**config.mk**
```make
export PLATFORM = ihp-sg13g2
export DESIGN_NAME = redmule_tile_ctrl_flat
export DESIGN_NICKNAME = d
export VERILOG_FILES = /design/src/rtl/redmule_tile_ctrl_pkg.sv /design/src/rtl/redmule_tile_ctrl_if.sv /design/src/rtl/redmule_tile_ctrl_flush.sv /design/src/rtl/redmule_tile_ctrl.sv /design/src/flat_wrapper.sv
export SDC_FILE = /design/constraint.sdc
export NUM_CORES = 1
export LEC_CHECK = 0
export ABC_AREA = 1
export BUFFER_PORTS_ARGS = -buffer_cell sg13g2_buf_4
export CORE_UTILIZATION = 45
export CTS_CLUSTER_DIAMETER = 200
export DETAILED_ROUTE_END_ITERATION = 7
export PLACE_DENSITY = 0.72
export SETUP_SLACK_MARGIN = 0.02
export SYNTH_ARGS = -nofsm -noshare
export SYNTH_HDL_FRONTEND = slang
export SYNTH_HIERARCHICAL = 1
export SYNTH_SLANG_ARGS = --single-unit
```
**constraint.sdc**
```tcl
create_clock -name clk_i -period 1.4 [get_ports clk_i]
set_clock_uncertainty 0.05 [all_clocks]
set_input_delay 0.07 -clock clk_i [delete_from_list [all_inputs] [get_ports clk_i]]
set_output_delay 0.07 -clock clk_i [all_outputs]
set_load 0.03 [all_outputs]
```
**src/rtl/redmule_tile_ctrl_pkg.sv**
```systemverilog
// Shared types and constants for the RedMulE tile bring-up/power sequencer.
// Optional wake watchdog is enabled by defining REDMULE_TILE_CTRL_WDOG_EN.
package redmule_tile_ctrl_pkg;

    localparam int unsigned N_EVT_DEF = 8;

    typedef enum logic [2:0] {
        ST_IDLE   = 3'd0,
        ST_ENABLE = 3'd1,
        ST_BOOT   = 3'd2,
        ST_RUN    = 3'd3,
        ST_SLEEP  = 3'd4,
        ST_WAKE   = 3'd5,
        ST_DRAIN  = 3'd6
    } state_e;

    typedef enum logic [1:0] {
        FL_IDLE = 2'd0,
        FL_WAIT = 2'd1,
        FL_ACK  = 2'd2
    } flush_state_e;

    localparam state_e       ST_RESET = ST_IDLE;
    localparam flush_state_e FL_RESET = FL_IDLE;
    localparam logic         RST_OUT  = 1'b0;

    // Width able to hold (max(a,b) - 1), never narrower than one bit.
    function automatic int unsigned cnt_width(input int unsigned a, input int unsigned b);
        int unsigned m;
        m = (a > b) ? a : b;
        return (m < 2) ? 1 : $clog2(m);
    endfunction

endpackage

```
**src/rtl/redmule_tile_ctrl_if.sv**
```systemverilog
// Control/status bundle between the cluster registers, the tile pins and the sequencer.
interface redmule_tile_ctrl_if
    import redmule_tile_ctrl_pkg::*;
#(
    parameter int unsigned N_EVT = N_EVT_DEF
);
    logic             start_i;
    logic             stop_i;
    logic [N_EVT-1:0] evt_i;
    logic [N_EVT-1:0] evt_mask_i;
    logic             core_sleep_i;
    logic             wu_wfe_o;
    logic             tile_enable_o;
    logic             fetch_enable_o;
    logic             fencei_flush_req_i;
    logic             fencei_flush_ack_o;
    logic [N_EVT-1:0] evt_pending_o;
    logic [2:0]       state_o;
    logic             busy_o;
    logic             done_o;
    logic             err_o;

    modport slave (
        input  start_i, stop_i, evt_i, evt_mask_i, core_sleep_i, fencei_flush_req_i,
        output wu_wfe_o, tile_enable_o, fetch_enable_o, fencei_flush_ack_o,
               evt_pending_o, state_o, busy_o, done_o, err_o
    );

    modport master (
        output start_i, stop_i, evt_i, evt_mask_i, core_sleep_i, fencei_flush_req_i,
        input  wu_wfe_o, tile_enable_o, fetch_enable_o, fencei_flush_ack_o,
               evt_pending_o, state_o, busy_o, done_o, err_o
    );

endinterface

```
**src/rtl/redmule_tile_ctrl_flush.sv**
```systemverilog
// fence.i flush req/ack responder: ack rises FLUSH_LAT cycles after req rises,
// drops the cycle after req falls; held in reset while the sequencer is idle.
module redmule_tile_ctrl_flush
    import redmule_tile_ctrl_pkg::*;
#(
    parameter int unsigned FLUSH_LAT = 2
) (
    input  logic clk_i,
    input  logic rst_i,
    input  logic i_active,
    input  logic i_req,
    output logic o_ack
);

    localparam int unsigned    LAT_W    = (FLUSH_LAT > 2) ? $clog2(FLUSH_LAT - 1) : 1;
    localparam logic [LAT_W-1:0] LAT_LOAD = (FLUSH_LAT >= 2) ? LAT_W'(FLUSH_LAT - 2) : '0;

    flush_state_e     r_state;
    flush_state_e     w_state_nxt;
    logic [LAT_W-1:0] r_cnt;
    logic [LAT_W-1:0] w_cnt_nxt;
    logic             r_req_q;
    logic             w_req_rise;

    assign w_req_rise = i_req & ~r_req_q;

    always_ff @(posedge clk_i or posedge rst_i) begin
        if (rst_i) begin
            r_state <= FL_RESET;
            r_cnt   <= '0;
            r_req_q <= 1'b0;
        end else begin
            r_state <= w_state_nxt;
            r_cnt   <= w_cnt_nxt;
            r_req_q <= i_req;
        end
    end

    // The rise cycle itself counts as the first latency cycle.
    always_comb begin
        w_state_nxt = r_state;
        w_cnt_nxt   = r_cnt;
        case (r_state)
            FL_IDLE: begin
                if (w_req_rise) begin
                    if (FLUSH_LAT == 1) begin
                        w_state_nxt = FL_ACK;
                    end else begin
                        w_state_nxt = FL_WAIT;
                        w_cnt_nxt   = LAT_LOAD;
                    end
                end
            end
            FL_WAIT: begin
                if (r_cnt == '0) begin
                    w_state_nxt = FL_ACK;
                end else begin
                    w_cnt_nxt = r_cnt - LAT_W'(1);
                end
            end
            FL_ACK: begin
                if (!i_req) begin
                    w_state_nxt = FL_IDLE;
                end
            end
            default: w_state_nxt = FL_IDLE;
        endcase
        if (!i_active) begin
            w_state_nxt = FL_IDLE;
        end
    end

    assign o_ack = (r_state == FL_ACK) & i_active;

endmodule

```
**src/rtl/redmule_tile_ctrl.sv**
```systemverilog
// Bring-up, sleep/wake and shutdown sequencer for one RedMulE tile.
// Define REDMULE_TILE_CTRL_WDOG_EN to add the wake watchdog (err_o, forced drain).
module redmule_tile_ctrl
    import redmule_tile_ctrl_pkg::*;
#(
    parameter int unsigned N_EVT       = N_EVT_DEF,
    parameter int unsigned ENABLE_DLY  = 4,
    parameter int unsigned FLUSH_LAT   = 2,
    parameter int unsigned WDOG_CYCLES = 1024
) (
    input  logic                clk_i,
    input  logic                rst_i,
    redmule_tile_ctrl_if.slave  bus_if
);

    localparam int unsigned      CNT_W       = cnt_width(ENABLE_DLY, WDOG_CYCLES);
    localparam logic [CNT_W-1:0] ENABLE_LOAD = CNT_W'(ENABLE_DLY - 1);
`ifdef REDMULE_TILE_CTRL_WDOG_EN
    localparam logic [CNT_W-1:0] WDOG_LOAD   = CNT_W'(WDOG_CYCLES - 1);
`endif

    state_e           r_state;
    state_e           w_state_nxt;
    logic [CNT_W-1:0] r_cnt;
    logic [CNT_W-1:0] w_cnt_nxt;
    logic [N_EVT-1:0] r_pend;
    logic [N_EVT-1:0] w_pend_nxt;
    logic [N_EVT-1:0] w_pend_clr;
    logic             r_tile_en;
    logic             r_fetch_en;
    logic             r_wu_wfe;
    logic             r_done;
    logic             w_wake_req;
    logic             w_active;
    logic             w_flush_ack;
`ifdef REDMULE_TILE_CTRL_WDOG_EN
    logic             w_err_set;
    logic             r_err;
`endif

    assign w_wake_req = |(r_pend & bus_if.evt_mask_i);
    assign w_active   = (r_state != ST_IDLE);

    // Pin drivers are registered from the next state so they change with the state.
    always_ff @(posedge clk_i or posedge rst_i) begin
        if (rst_i) begin
            r_state    <= ST_RESET;
            r_cnt      <= '0;
            r_pend     <= '0;
            r_tile_en  <= RST_OUT;
            r_fetch_en <= RST_OUT;
            r_wu_wfe   <= RST_OUT;
            r_done     <= RST_OUT;
        end else begin
            r_state    <= w_state_nxt;
            r_cnt      <= w_cnt_nxt;
            r_pend     <= w_pend_nxt;
            r_tile_en  <= (w_state_nxt != ST_IDLE);
            r_fetch_en <= (w_state_nxt == ST_BOOT)  || (w_state_nxt == ST_RUN) ||
                          (w_state_nxt == ST_SLEEP) || (w_state_nxt == ST_WAKE);
            r_wu_wfe   <= (w_state_nxt == ST_WAKE);
            r_done     <= (r_state == ST_DRAIN) && (w_state_nxt == ST_IDLE);
        end
    end

    always_comb begin
        w_state_nxt = r_state;
        w_cnt_nxt   = (r_cnt != '0) ? (r_cnt - CNT_W'(1)) : '0;
        w_pend_clr  = '0;
`ifdef REDMULE_TILE_CTRL_WDOG_EN
        w_err_set   = 1'b0;
`endif
        case (r_state)
            ST_IDLE: begin
                if (bus_if.start_i) begin
                    w_state_nxt = ST_ENABLE;
                    w_cnt_nxt   = ENABLE_LOAD;
                end
            end
            ST_ENABLE: begin
                if (r_cnt == '0) begin
                    w_state_nxt = ST_BOOT;
                end
            end
            ST_BOOT: w_state_nxt = ST_RUN;
            ST_RUN: begin
                if (bus_if.stop_i) begin
                    w_state_nxt = ST_DRAIN;
                end else if (bus_if.core_sleep_i) begin
                    w_state_nxt = ST_SLEEP;
                end
            end
            ST_SLEEP: begin
                if (bus_if.stop_i) begin
                    w_state_nxt = ST_DRAIN;
                end else if (w_wake_req) begin
                    w_state_nxt = ST_WAKE;
`ifdef REDMULE_TILE_CTRL_WDOG_EN
                    w_cnt_nxt   = WDOG_LOAD;
`endif
                end
            end
            ST_WAKE: begin
                if (!bus_if.core_sleep_i) begin
                    w_state_nxt = ST_RUN;
                    w_pend_clr  = bus_if.evt_mask_i;
`ifdef REDMULE_TILE_CTRL_WDOG_EN
                end else if (r_cnt == '0) begin
                    w_state_nxt = ST_DRAIN;
                    w_err_set   = 1'b1;
`endif
                end
            end
            ST_DRAIN: begin
                if (bus_if.core_sleep_i) begin
                    w_state_nxt = ST_IDLE;
                end
            end
            default: w_state_nxt = ST_IDLE;
        endcase

        // A new event wins over the wake-time clear of the same bit.
        w_pend_nxt = (r_pend & ~w_pend_clr) | (w_active ? bus_if.evt_i : '0);
        if (w_state_nxt == ST_IDLE) begin
            w_pend_nxt = '0;
        end
    end

`ifdef REDMULE_TILE_CTRL_WDOG_EN
    always_ff @(posedge clk_i or posedge rst_i) begin
        if (rst_i) begin
            r_err <= RST_OUT;
        end else if (w_err_set) begin
            r_err <= 1'b1;
        end
    end
    assign bus_if.err_o = r_err;
`else
    assign bus_if.err_o = 1'b0;
`endif

    redmule_tile_ctrl_flush #(
        .FLUSH_LAT (FLUSH_LAT)
    ) u_flush (
        .clk_i    (clk_i),
        .rst_i    (rst_i),
        .i_active (w_active),
        .i_req    (bus_if.fencei_flush_req_i),
        .o_ack    (w_flush_ack)
    );

    assign bus_if.wu_wfe_o           = r_wu_wfe;
    assign bus_if.tile_enable_o      = r_tile_en;
    assign bus_if.fetch_enable_o     = r_fetch_en;
    assign bus_if.fencei_flush_ack_o = w_flush_ack;
    assign bus_if.evt_pending_o      = r_pend;
    assign bus_if.state_o            = r_state;
    assign bus_if.busy_o             = w_active;
    assign bus_if.done_o             = r_done;

endmodule

```
**src/flat_wrapper.sv**
```systemverilog
// flat-port wrapper written by rule: the top's interface ports become plain ports
module redmule_tile_ctrl_flat import redmule_tile_ctrl_pkg::*;
#(
    parameter int unsigned N_EVT       = N_EVT_DEF,
    parameter int unsigned ENABLE_DLY  = 4,
    parameter int unsigned FLUSH_LAT   = 2,
    parameter int unsigned WDOG_CYCLES = 1024
)
  (clk_i, rst_i, bus_if_start_i, bus_if_stop_i, bus_if_evt_i, bus_if_evt_mask_i, bus_if_core_sleep_i, bus_if_fencei_flush_req_i, bus_if_wu_wfe_o, bus_if_tile_enable_o, bus_if_fetch_enable_o, bus_if_fencei_flush_ack_o, bus_if_evt_pending_o, bus_if_state_o, bus_if_busy_o, bus_if_done_o, bus_if_err_o);
  redmule_tile_ctrl_if #(.N_EVT(N_EVT)) bus_if_i ();
  input  logic clk_i;
  input  logic rst_i;
  input wire logic [$bits(bus_if_i.start_i)-1:0] bus_if_start_i;
  input wire logic [$bits(bus_if_i.stop_i)-1:0] bus_if_stop_i;
  input wire logic [$bits(bus_if_i.evt_i)-1:0] bus_if_evt_i;
  input wire logic [$bits(bus_if_i.evt_mask_i)-1:0] bus_if_evt_mask_i;
  input wire logic [$bits(bus_if_i.core_sleep_i)-1:0] bus_if_core_sleep_i;
  input wire logic [$bits(bus_if_i.fencei_flush_req_i)-1:0] bus_if_fencei_flush_req_i;
  output wire logic [$bits(bus_if_i.wu_wfe_o)-1:0] bus_if_wu_wfe_o;
  output wire logic [$bits(bus_if_i.tile_enable_o)-1:0] bus_if_tile_enable_o;
  output wire logic [$bits(bus_if_i.fetch_enable_o)-1:0] bus_if_fetch_enable_o;
  output wire logic [$bits(bus_if_i.fencei_flush_ack_o)-1:0] bus_if_fencei_flush_ack_o;
  output wire logic [$bits(bus_if_i.evt_pending_o)-1:0] bus_if_evt_pending_o;
  output wire logic [$bits(bus_if_i.state_o)-1:0] bus_if_state_o;
  output wire logic [$bits(bus_if_i.busy_o)-1:0] bus_if_busy_o;
  output wire logic [$bits(bus_if_i.done_o)-1:0] bus_if_done_o;
  output wire logic [$bits(bus_if_i.err_o)-1:0] bus_if_err_o;
  assign bus_if_i.start_i = bus_if_start_i;
  assign bus_if_i.stop_i = bus_if_stop_i;
  assign bus_if_i.evt_i = bus_if_evt_i;
  assign bus_if_i.evt_mask_i = bus_if_evt_mask_i;
  assign bus_if_i.core_sleep_i = bus_if_core_sleep_i;
  assign bus_if_i.fencei_flush_req_i = bus_if_fencei_flush_req_i;
  assign bus_if_wu_wfe_o = bus_if_i.wu_wfe_o;
  assign bus_if_tile_enable_o = bus_if_i.tile_enable_o;
  assign bus_if_fetch_enable_o = bus_if_i.fetch_enable_o;
  assign bus_if_fencei_flush_ack_o = bus_if_i.fencei_flush_ack_o;
  assign bus_if_evt_pending_o = bus_if_i.evt_pending_o;
  assign bus_if_state_o = bus_if_i.state_o;
  assign bus_if_busy_o = bus_if_i.busy_o;
  assign bus_if_done_o = bus_if_i.done_o;
  assign bus_if_err_o = bus_if_i.err_o;
  redmule_tile_ctrl #(.N_EVT(N_EVT), .ENABLE_DLY(ENABLE_DLY), .FLUSH_LAT(FLUSH_LAT), .WDOG_CYCLES(WDOG_CYCLES)) u_core (.clk_i(clk_i), .rst_i(rst_i), .bus_if(bus_if_i));
endmodule
```
==> flow_metrics.tcl, run 1 <==
set metrics [dict create \
    synth_simple_gate_area_share_pct 24.9 \
    synth.net_count 197 \
    detailed_place_hpwl_um 4230 \
    final_net_count 262 \
    end_kind "flop" \
    synth_top_flop_cell "sg13g2_dfrbpq_1" \
    synth_largest_type_area_fraction_pct 53.3 \
    drt_drc_violations_left 0 \
    grt_first_pass_wirelength_um 8120 \
    layout.cell_area.non_filler_mm2 0.00340 \
    synth.top_cells.by_area "sg13g2_dfrbpq_1, sg13g2_inv_1, sg13g2_nand2_1" \
    ir_worst_vdd_uv 7490 \
    antenna_cells 0 \
    fanout_violations 0 \
    post_route_cells_drive_above_1_share_pct 26.1 \
    required_ns 1.43 \
    placed_cell_area_mm2 0.00323 \
    yosys-mux-area-fraction_pct 0 \
    period_share_pct 96.8 \
    swShare_pct 32.1 \
    floorplan.core_area_mm2 0.00541 \
    synth_compound_area_share_pct 12.2 \
    setup.reg_to_reg.worst_slack_ns 0.04 \
    routed_via_density 5.41 \
    fin_crit_ns 1.36 \
    pre_cts_ws_ns 0.0158 \
    initial_detailed_routing_violation_count 69 \
    cts_tree "built" \
    intPower_mw 2.38 \
    die_width_um 111 \
    drv_cap 0 \
    htree_levels 2 \
    classification_of_the_worst_slack_hold_path "in -> reg" \
    gp_congestion 0.522 \
    start_util_pct 47.6 \
    ys_ff_latch 28 \
    p_comb_share_pct 42.3 \
    crit_arrival_ns 1.39 \
    post_synth_instance_area_mm2 0.00257 \
    num_tap_cells 0 \
    rsz0062_at_grt "true" \
    seqPwrFrac_pct 49.5 \
    max-slew-margin-rel_pct 91.3 \
    grt_pass1_vias 1301 \
    run_status "finished, final reports clean" \
    synth_cell_types 24 \
    grt_max_degree 9 \
    criticalPathCategory "reg -> reg" \
    drt_wl_total_um 5040 \
    final-hold-violation-count 0 \
    antenna_violations_before_repair 0 \
    synth_comb_area_leader "simple AND/OR/NAND/NOR gates" \
    cts_sinks 28 \
    cts-buffers-inserted 5 \
    yosys.area.top_type "sg13g2_dfrbpq_1" \
    yosysMostFrequentCell "sg13g2_inv_1" \
    max_slew.worst_pin.slew_ns 0.219 \
    fmax_ghz 0.738 \
    cellPowerDensity_mw_per_mm2 1030 \
    synthCells 175 \
    design.portCount 40 \
    dieHeight_um 111 \
    antenna_violating_nets_post_route 0 \
    clk_pin_slew_ns 0.05 \
    worst_hold_slack_ns 0.0700 \
    portBuffers 38 \
    critical_path_peak_fanout 8 \
    p_leak_nw 144 \
    finalSetupViolCount 0 \
    synth_seq_area_share_pct 53.3 \
    row_count 19 \
    layout_setup_ws_ns 0.0447 \
    mean_instance_size_in_the_synthesized_netlist_um2 14.7 \
    insertion_delay_ns 0.19 \
    maxSlewViolCount 0 \
    warning_count_from_the_yosys_run 5 \
    drt-pass1-iter-count 4 \
    floorplan.die_area_mm2 0.0122 \
    total_switching_power_mw 1.13 \
    grt.overflow.total 0 \
    worst_setup_path_start_kind "flop" \
    power.clock.fraction_pct 8.2 \
    vias 1288 \
    area.growth.synth_to_final_pct 32.0 \
    detail_route.wl_per_cell_um 21.2 \
    sum_neg_setup_slack_ns 0 \
    cts.path.max_buffers 2 \
    clock-root-buffer "sg13g2_buf_4" \
    synth_xor_area_share_pct 0.564 \
    grt_usage_pct 5.90 \
    synth.cells.most_frequent "sg13g2_inv_1, sg13g2_dfrbpq_1, sg13g2_nand2_1, sg13g2_a21oi_1, sg13g2_nor3_1" \
]
[layout by cell type (no fill, tap or decap), drive strengths merged]
cell type and instances:
a22oi 1, a21o 7, a21oi 17, dfrbpq 28, nand2b 1, nor3 13
xor2 1, dlygate4sd3 1, inv 40, nor2 9, nor4 1, nor2b 9
o21ai 6, nand3 3, nand4 6, tielo 1, nand2 30, and3 1
buf 63
[sequential cells by signal (all words and copies together), names as in the netlist]
signal                        count
u_core/bus_if.evt_pending_o       8
u_core/bus_if.state_o             3
u_core/u_flush/r_req_q            1
u_core/bus_if.done_o              1
u_core/bus_if.wu_wfe_o            1
u_core/bus_if.fetch_enable_o      1
u_core/r_cnt                     10
u_core/bus_if.tile_enable_o       1
u_core/u_flush/r_state            2
[critical path: stages, from the launching register on]
cell and delay [ns]:
sg13g2_dfrbpq_2 0.20, sg13g2_nor2_2 0.08, sg13g2_nand4_1 0.13, sg13g2_buf_2 0.12
sg13g2_nor3_2 0.09, sg13g2_nand4_1 0.10, sg13g2_buf_2 0.11, sg13g2_a21oi_2 0.08
sg13g2_nor2b_2 0.15, sg13g2_buf_8 0.11, sg13g2_nor2b_1 0.03
[area by class of cell]
class / count / area, um^2
Inverter: 40 / 220
Multi-Input combinational cell: 105 / 987
Timing Repair Buffer: 59 / 737
Clock buffer: 5 / 72.6
Fill cell: 295 / 2010
Tie cell: 1 / 7.26
Sequential cell: 28 / 1380
[repair_timing]
action                                  in CTS  in global routing
setup buffers                                1                  4
hold buffers                                 1                  0
pin swaps                                    1                  5
endpoints found under the setup margin       9                 18
hold endpoints to repair                     1                  0
resized for setup                            0                  8
[cell families (layout without fill, tap and decap cells)]
group / after synthesis / in the layout
AOI/OAI and AO/OA: 31 / 31
xor gates and xnor gates: 1 / 1
buffers and inverters: 41 / 104
DFF: 28 / 28
other: 1 / 1
and+or+nand+nor: 73 / 73
[through the flow]
stage	util [%]	cells	power (mW)
3_5_place_dp	59.7	227	3.14
4_1_cts	61.5	234	3.43
5_1_grt	62.8	238	3.72
2_1_floorplan	-	175	2.56
6_report	62.8	238	3.51
3_3_place_gp	59.7	227	3.09
[layer usage]
layer	up-vias	wire [um]	GRT usage (%)
Metal1	705	-	-
Metal2	552	3100	16.6
Metal5	-	0	0
Metal3	31	1780	8.10
Metal4	0	154	0
[power groups by stage]
stage               Sequential [mW]  Combinational, mW  Clock, mW
floorplan                      1.88              0.677          0
global placement               1.74               1.35          0
detailed placement             1.75               1.39          0
CTS                            1.73               1.40      0.292
global route                   1.77               1.63      0.324
finish                         1.74               1.48      0.289
[path summary, 6_finish.rpt]
path	startpoint	endpoint	cells past startpoint
max	u_core/r_cnt[1]	u_core/bus_if.evt_pending_o[5]	10
min	bus_if_evt_i[7]	u_core/bus_if.evt_pending_o[7]	4
max reg2reg	u_core/r_cnt[1]	u_core/bus_if.evt_pending_o[5]	10
min reg2reg	u_core/u_flush/r_req_q	u_core/u_flush/r_state[0]	3
max in group asynchronous	rst_i	u_core/bus_if.evt_pending_o[1]	3
min in group asynchronous	rst_i	u_core/u_flush/r_req_q	2
Note: power is estimated with default switching activity, not from simulation.
==> run 2, diff against run 1 <==
--- a/config.mk
+++ b/config.mk
@@ -7,10 +7,13 @@
 export LEC_CHECK = 0
 export ABC_AREA = 1
 export BUFFER_PORTS_ARGS = -buffer_cell sg13g2_buf_4
+export CORE_ASPECT_RATIO = 0.75
 export CORE_UTILIZATION = 45
 export CTS_CLUSTER_DIAMETER = 200
 export DETAILED_ROUTE_END_ITERATION = 7
 export PLACE_DENSITY = 0.72
+export RECOVER_POWER = 50
+export REMOVE_ABC_BUFFERS = 1
 export SETUP_SLACK_MARGIN = 0.02
 export SYNTH_ARGS = -nofsm -noshare
 export SYNTH_HDL_FRONTEND = slang
==> flow_metrics.tcl, run 2 (synthesis gave the netlist of run 1 again) <==
set metrics [dict create \
    layout.cells.most_common_list "sg13g2_buf_4, sg13g2_inv_1, sg13g2_nand2_1" \
    fmax_ghz 0.737 \
    floorplan.die_area_mm2 0.0123 \
    classification_of_the_worst_slack_hold_path "in -> reg" \
    end_kind "flop" \
    detail_route.wl_per_cell_um 23.7 \
    maxSlewViolCount 0 \
    antenna_cells 0 \
    crit_chain "nor2_2 -> nand4_1 -> buf_2 -> nor3_2 -> nand4_1 -> a21oi_2 -> nor2b_2 -> buf_8 -> nor2b_1" \
    cp_top_family "simple AND/OR/NAND/NOR gates" \
    gp_congestion 0.505 \
    max-slew-margin-rel_pct 90.4 \
    critical_path_depth 9 \
    cellPowerDensity_mw_per_mm2 1050 \
    die_width_um 122 \
    critical_path_peak_fanout 8 \
    grt_first_pass_wirelength_um 8680 \
    cts.path.max_buffers 2 \
    globalRoute.busiestLayer "Metal2" \
    period_share_pct 97.0 \
    cts_tree "built" \
    detailed_place_hpwl_um 4410 \
    pre_cts_ws_ns -0.00984 \
    ir_worst_vdd_uv 9280 \
    hold_start "bus_if_evt_i[1]" \
    routed_via_density 5.83 \
    largest-register "u_core/r_cnt" \
    criticalPathCategory "reg -> reg" \
    drt_wl_total_um 5560 \
    clock-root-buffer "sg13g2_buf_4" \
    setup.reg_to_reg.worst_slack_ns 0.04 \
    clk_pin_slew_ns 0.05 \
    cp_common_cell "sg13g2_nand4_1" \
    layout_setup_ws_ns 0.0423 \
    crit_slowest_cell "sg13g2_dfrbpq_2" \
    reg2reg_from "u_core/r_cnt[1]" \
    portBuffers 38 \
    drt_drc_violations_left 0 \
    vias 1369 \
    insertion_delay_ns 0.19 \
    floorplan.core_area_mm2 0.00525 \
    start_point_of_the_critical_path "u_core/r_cnt[1]" \
    cts_sinks 28 \
    worst_setup_path_start_kind "flop" \
    grt.overflow.total 0 \
    row_count 16 \
    start_util_pct 49.0 \
    final-hold-violation-count 0 \
    dieHeight_um 101 \
    grt_usage_pct 6.56 \
    ff2ff_path_depth 9 \
    finalSetupViolCount 0 \
    gr_util_metal2_pct 17.4 \
    antenna_violations_before_repair 0 \
    timing.critical_path.slowest_cell_delay_ns 0.20 \
    max_slew.worst_pin.slew_ns 0.241 \
    grt_pass1_vias 1330 \
    fanout_violations 0 \
    largest_register_ff_count 10 \
    required_ns 1.43 \
    final.fill_count 269 \
    drt-pass1-iter-count 5 \
    cts-buffers-inserted 5 \
    run_status "finished, final reports clean" \
    groute.layer.metal4.usage_pct 0 \
    fin_crit_ns 1.36 \
    antenna_violating_nets_post_route 0 \
    drv_cap 0 \
    rsz0062_at_grt "true" \
    final_net_count 259 \
    grt_util_metal3_pct 9.79 \
    finalPower_mw 3.54 \
    post_route_cells_drive_above_1_share_pct 26.8 \
    initial_detailed_routing_violation_count 78 \
    min_delay_path_depth 3 \
    htree_levels 2 \
    design.portCount 40 \
    critical_path_buf_inv_count 2 \
    crit_arrival_ns 1.39 \
    p_leak_nw 138 \
    area.growth.synth_to_final_pct 31.3 \
    grt_max_degree 9 \
    num_tap_cells 0 \
]
## run 2: cell count changes in the layout (fill, tap and decap cells not counted), moves of 3 or more
cell	before	now
sg13g2_dfrbpq_2	2	5
sg13g2_buf_4	43	38
sg13g2_dfrbpq_1	26	23
sg13g2_nor3_2	2	5
sg13g2_nor3_1	11	8
## run 2: final timing paths
check                                                 end
max                        u_core/bus_if.evt_pending_o[7]
min                        u_core/bus_if.evt_pending_o[1]
max reg2reg                u_core/bus_if.evt_pending_o[7]
min reg2reg                     u_core/u_flush/r_state[0]
max in group asynchronous                 u_core/r_cnt[2]
min in group asynchronous       u_core/u_flush/r_state[1]
## run 2: timing repair
action	4_1_cts	5_1_grt
resized for setup	5	10
endpoints found under the setup margin	8	17
endpoints found under the hold margin	1	0
hold buffers	1	0
setup buffers	1	5
pin swaps	1	5
## run 2: worst register-to-register path, stage by stage (launching register included)
cell	delay, ns
sg13g2_dfrbpq_2	0.20
sg13g2_nor2_2	0.07
sg13g2_nand4_1	0.11
sg13g2_buf_2	0.12
sg13g2_nor3_2	0.11
sg13g2_nand4_1	0.18
sg13g2_a21oi_2	0.12
sg13g2_nor2b_2	0.15
sg13g2_buf_8	0.10
sg13g2_nor2b_1	0.04
## run 2: power by group
group	internal, mW	switching [mW]	total (mW)
Clock	0.132	0.155	0.287
Sequential	1.58	0.179	1.76
Combinational	0.658	0.836	1.49
## run 2: metrics by stage
step | cells | setup TNS [ns] | hold WS [ns] | area [um^2] | utilization (%)
3_3_place_gp | 223 | 0 | 0.118 | 3200 | 60.9
2_1_floorplan | 174 | 0 | 0.0522 | 2570 | -
3_5_place_dp | 223 | -0.0286 | 0.119 | 3200 | 60.9
6_report | 235 | 0 | 0.0723 | 3380 | 64.3
5_1_grt | 235 | -0.110 | 0.0562 | 3380 | 64.3
4_1_cts | 230 | 0 | 0.0694 | 3330 | 63.3
## run 2: layer usage
metal | wire length [um] | up-vias
Metal1 | - | 700
Metal2 | 3100 | 628
Metal3 | 2300 | 39
Metal4 | 168 | 2
Metal5 | 1 | -
## run 2: cell type report
type	instances	area [um^2]	share of cell area, %
timing repair buffer	56	689	20.4
clock buffer	5	72.6	2.15
inverter	40	221	6.55
multi-input combinational	105	1010	29.8
tie	1	7.26	0.215
sequential	28	1380	40.8
==> run 3, diff against run 2 <==
--- a/config.mk
+++ b/config.mk
@@ -7,7 +7,6 @@
 export LEC_CHECK = 0
 export ABC_AREA = 1
 export BUFFER_PORTS_ARGS = -buffer_cell sg13g2_buf_4
-export CORE_ASPECT_RATIO = 0.75
 export CORE_UTILIZATION = 45
 export CTS_CLUSTER_DIAMETER = 200
 export DETAILED_ROUTE_END_ITERATION = 7
==> flow_metrics.tcl, run 3 (synthesis gave the netlist of run 1 again) <==
set metrics [dict create \
    hold_end "u_core/bus_if.evt_pending_o[2]" \
    final-seq-area_mm2 0.00138 \
    period_share_pct 95.4 \
    finalPower_mw 3.43 \
    final.fill_count 305 \
    rsz0062_at_grt "true" \
    max_slew.worst_pin.slew_ns 0.225 \
    multiInputGateArea_mm2 0.00102 \
    cts_sinks 28 \
    post_route_cells_drive_above_1_share_pct 25.4 \
    die_width_um 111 \
    criticalPathCategory "reg -> reg" \
    cts.path.max_buffers 2 \
    portBuffers 38 \
    grt_usage_pct 5.87 \
    antenna_violating_nets_post_route 0 \
    dieHeight_um 111 \
    cts_tree "built" \
    worst_setup_path_start_kind "flop" \
    hold_start "bus_if_evt_i[2]" \
    design.portCount 40 \
    fin_crit_ns 1.34 \
    layout_setup_ws_ns 0.0639 \
    antenna_cells 0 \
    drt-pass1-iter-count 4 \
    floorplan.die_area_mm2 0.0122 \
    metal4_wirelength_um 49 \
    wirelength_metal2_um 3080 \
    sum_neg_setup_slack_ns 0 \
    insertion_delay_ns 0.20 \
    clock-root-buffer "sg13g2_buf_4" \
    maxSlewViolCount 0 \
    detail_route.wl_per_cell_um 22.1 \
    largest_register_ff_count 10 \
    reg2reg_from "u_core/bus_if.state_o[2]" \
    grt.overflow.total 0 \
    detailed_place_hpwl_um 4060 \
    grt_pass1_vias 1343 \
    setup.reg_to_reg.worst_slack_ns 0.06 \
    fmax_ghz 0.748 \
    p_leak_nw 147 \
    grt_first_pass_wirelength_um 8100 \
    layout.cells.most_common_list "sg13g2_inv_1, sg13g2_buf_4, sg13g2_nand2_1" \
    drv_cap 0 \
    initial_detailed_routing_violation_count 93 \
    rr_endpoint "u_core/bus_if.evt_pending_o[6]" \
    row_count 19 \
    drt_wl_total_um 5130 \
    vias 1268 \
    routed_via_density 5.47 \
    start_util_pct 47.6 \
    gp_congestion 0.554 \
    cellPowerDensity_mw_per_mm2 1030 \
    largest-register "u_core/r_cnt" \
    fanout_violations 0 \
    pre_cts_ws_ns 0.0682 \
    drt_drc_violations_left 0 \
    max-slew-margin-rel_pct 91.0 \
    cts-buffers-inserted 5 \
    ir_worst_vdd_uv 11900 \
    area.growth.synth_to_final_pct 29.5 \
    num_tap_cells 0 \
    floorplan.core_area_mm2 0.00541 \
    final-hold-violation-count 0 \
    worst_hold_slack_ns 0.0699 \
    run_status "finished, final reports clean" \
    min_delay_path_depth 3 \
    critical_path_peak_fanout 8 \
    layout.cells.most_common "sg13g2_inv_1" \
    crit_arrival_ns 1.37 \
    start_point_of_the_critical_path "u_core/bus_if.state_o[2]" \
    ff2ff_path_depth 10 \
    final_net_count 256 \
    htree_levels 2 \
    required_ns 1.43 \
    end_kind "flop" \
    grt_max_degree 9 \
    classification_of_the_worst_slack_hold_path "in -> reg" \
    finalSetupViolCount 0 \
    metal3_length_um 2000 \
    antenna_violations_before_repair 0 \
    clk_pin_slew_ns 0.05 \
]
-- run 3: cell count changes in the layout (fill, tap and decap cells not counted), moves of 2 or more --
cell and delta:
sg13g2_dfrbpq_2 -2, sg13g2_buf_4 -3, sg13g2_nor3_1 -2, sg13g2_dfrbpq_1 +2
sg13g2_nor3_2 +2
-- run 3: worst max path at each step --
stage / cells past startpoint / to / slack [ns]
6_report: 10 / u_core/bus_if.evt_pending_o[6] / 0.06
4_1_cts: 8 / u_core/bus_if.evt_pending_o[6] / 0.04
2_1_floorplan: 7 / u_core/bus_if.evt_pending_o[0] / 0.12
3_3_place_gp: 8 / u_core/bus_if.evt_pending_o[1] / 0.12
3_5_place_dp: 9 / u_core/bus_if.evt_pending_o[4] / 0.07
5_1_grt: 10 / u_core/bus_if.evt_pending_o[6] / -0.03
-- run 3: layout make-up --
class	instances	share of cell area, %
sequential	28	41.3
multi-input combinational	105	30.7
timing repair buffer	53	18.9
inverter	40	6.70
clock buffer	5	2.18
tie	1	0.218
-- run 3: metal layers --
layer / share of wire, % / track usage, %
Metal5: 0 / 0
Metal4: 0.96 / 0
Metal3: 39 / 8.45
Metal2: 60 / 16.0
-- run 3: per-stage QoR --
step           std cells  utilization, %  instance area [um^2]
3_3_place_gp         223            59.2                  3200
2_1_floorplan        174               -                  2570
6_report             232            61.6                  3330
5_1_grt              232            61.6                  3330
4_1_cts              229            60.8                  3290
3_5_place_dp         223            59.2                  3200
-- run 3: power by group --
part / switching (mW) / internal [mW] / total [mW]
clock network: 0.158 / 0.132 / 0.291
registers: 0.183 / 1.58 / 1.76
logic: 0.796 / 0.585 / 1.38
total: 1.14 / 2.29 / 3.43
-- run 3: repair_timing --
action,4_1_cts,5_1_grt
hold endpoints to repair,1,0
gates resized for setup,0,13
hold buffers,1,0
endpoints found under the setup margin,0,10
setup buffers,0,3
-- run 3: worst max-delay path, cell delays in order, from the launching register on --
cell	delay, ns
sg13g2_dfrbpq_1	0.26
sg13g2_inv_1	0.13
sg13g2_nor3_2	0.06
sg13g2_inv_1	0.06
sg13g2_nor2_2	0.04
sg13g2_nor2_1	0.06
sg13g2_and3_1	0.17
sg13g2_nand3_1	0.13
sg13g2_nor2b_2	0.08
sg13g2_buf_4	0.13
sg13g2_nor2b_1	0.04
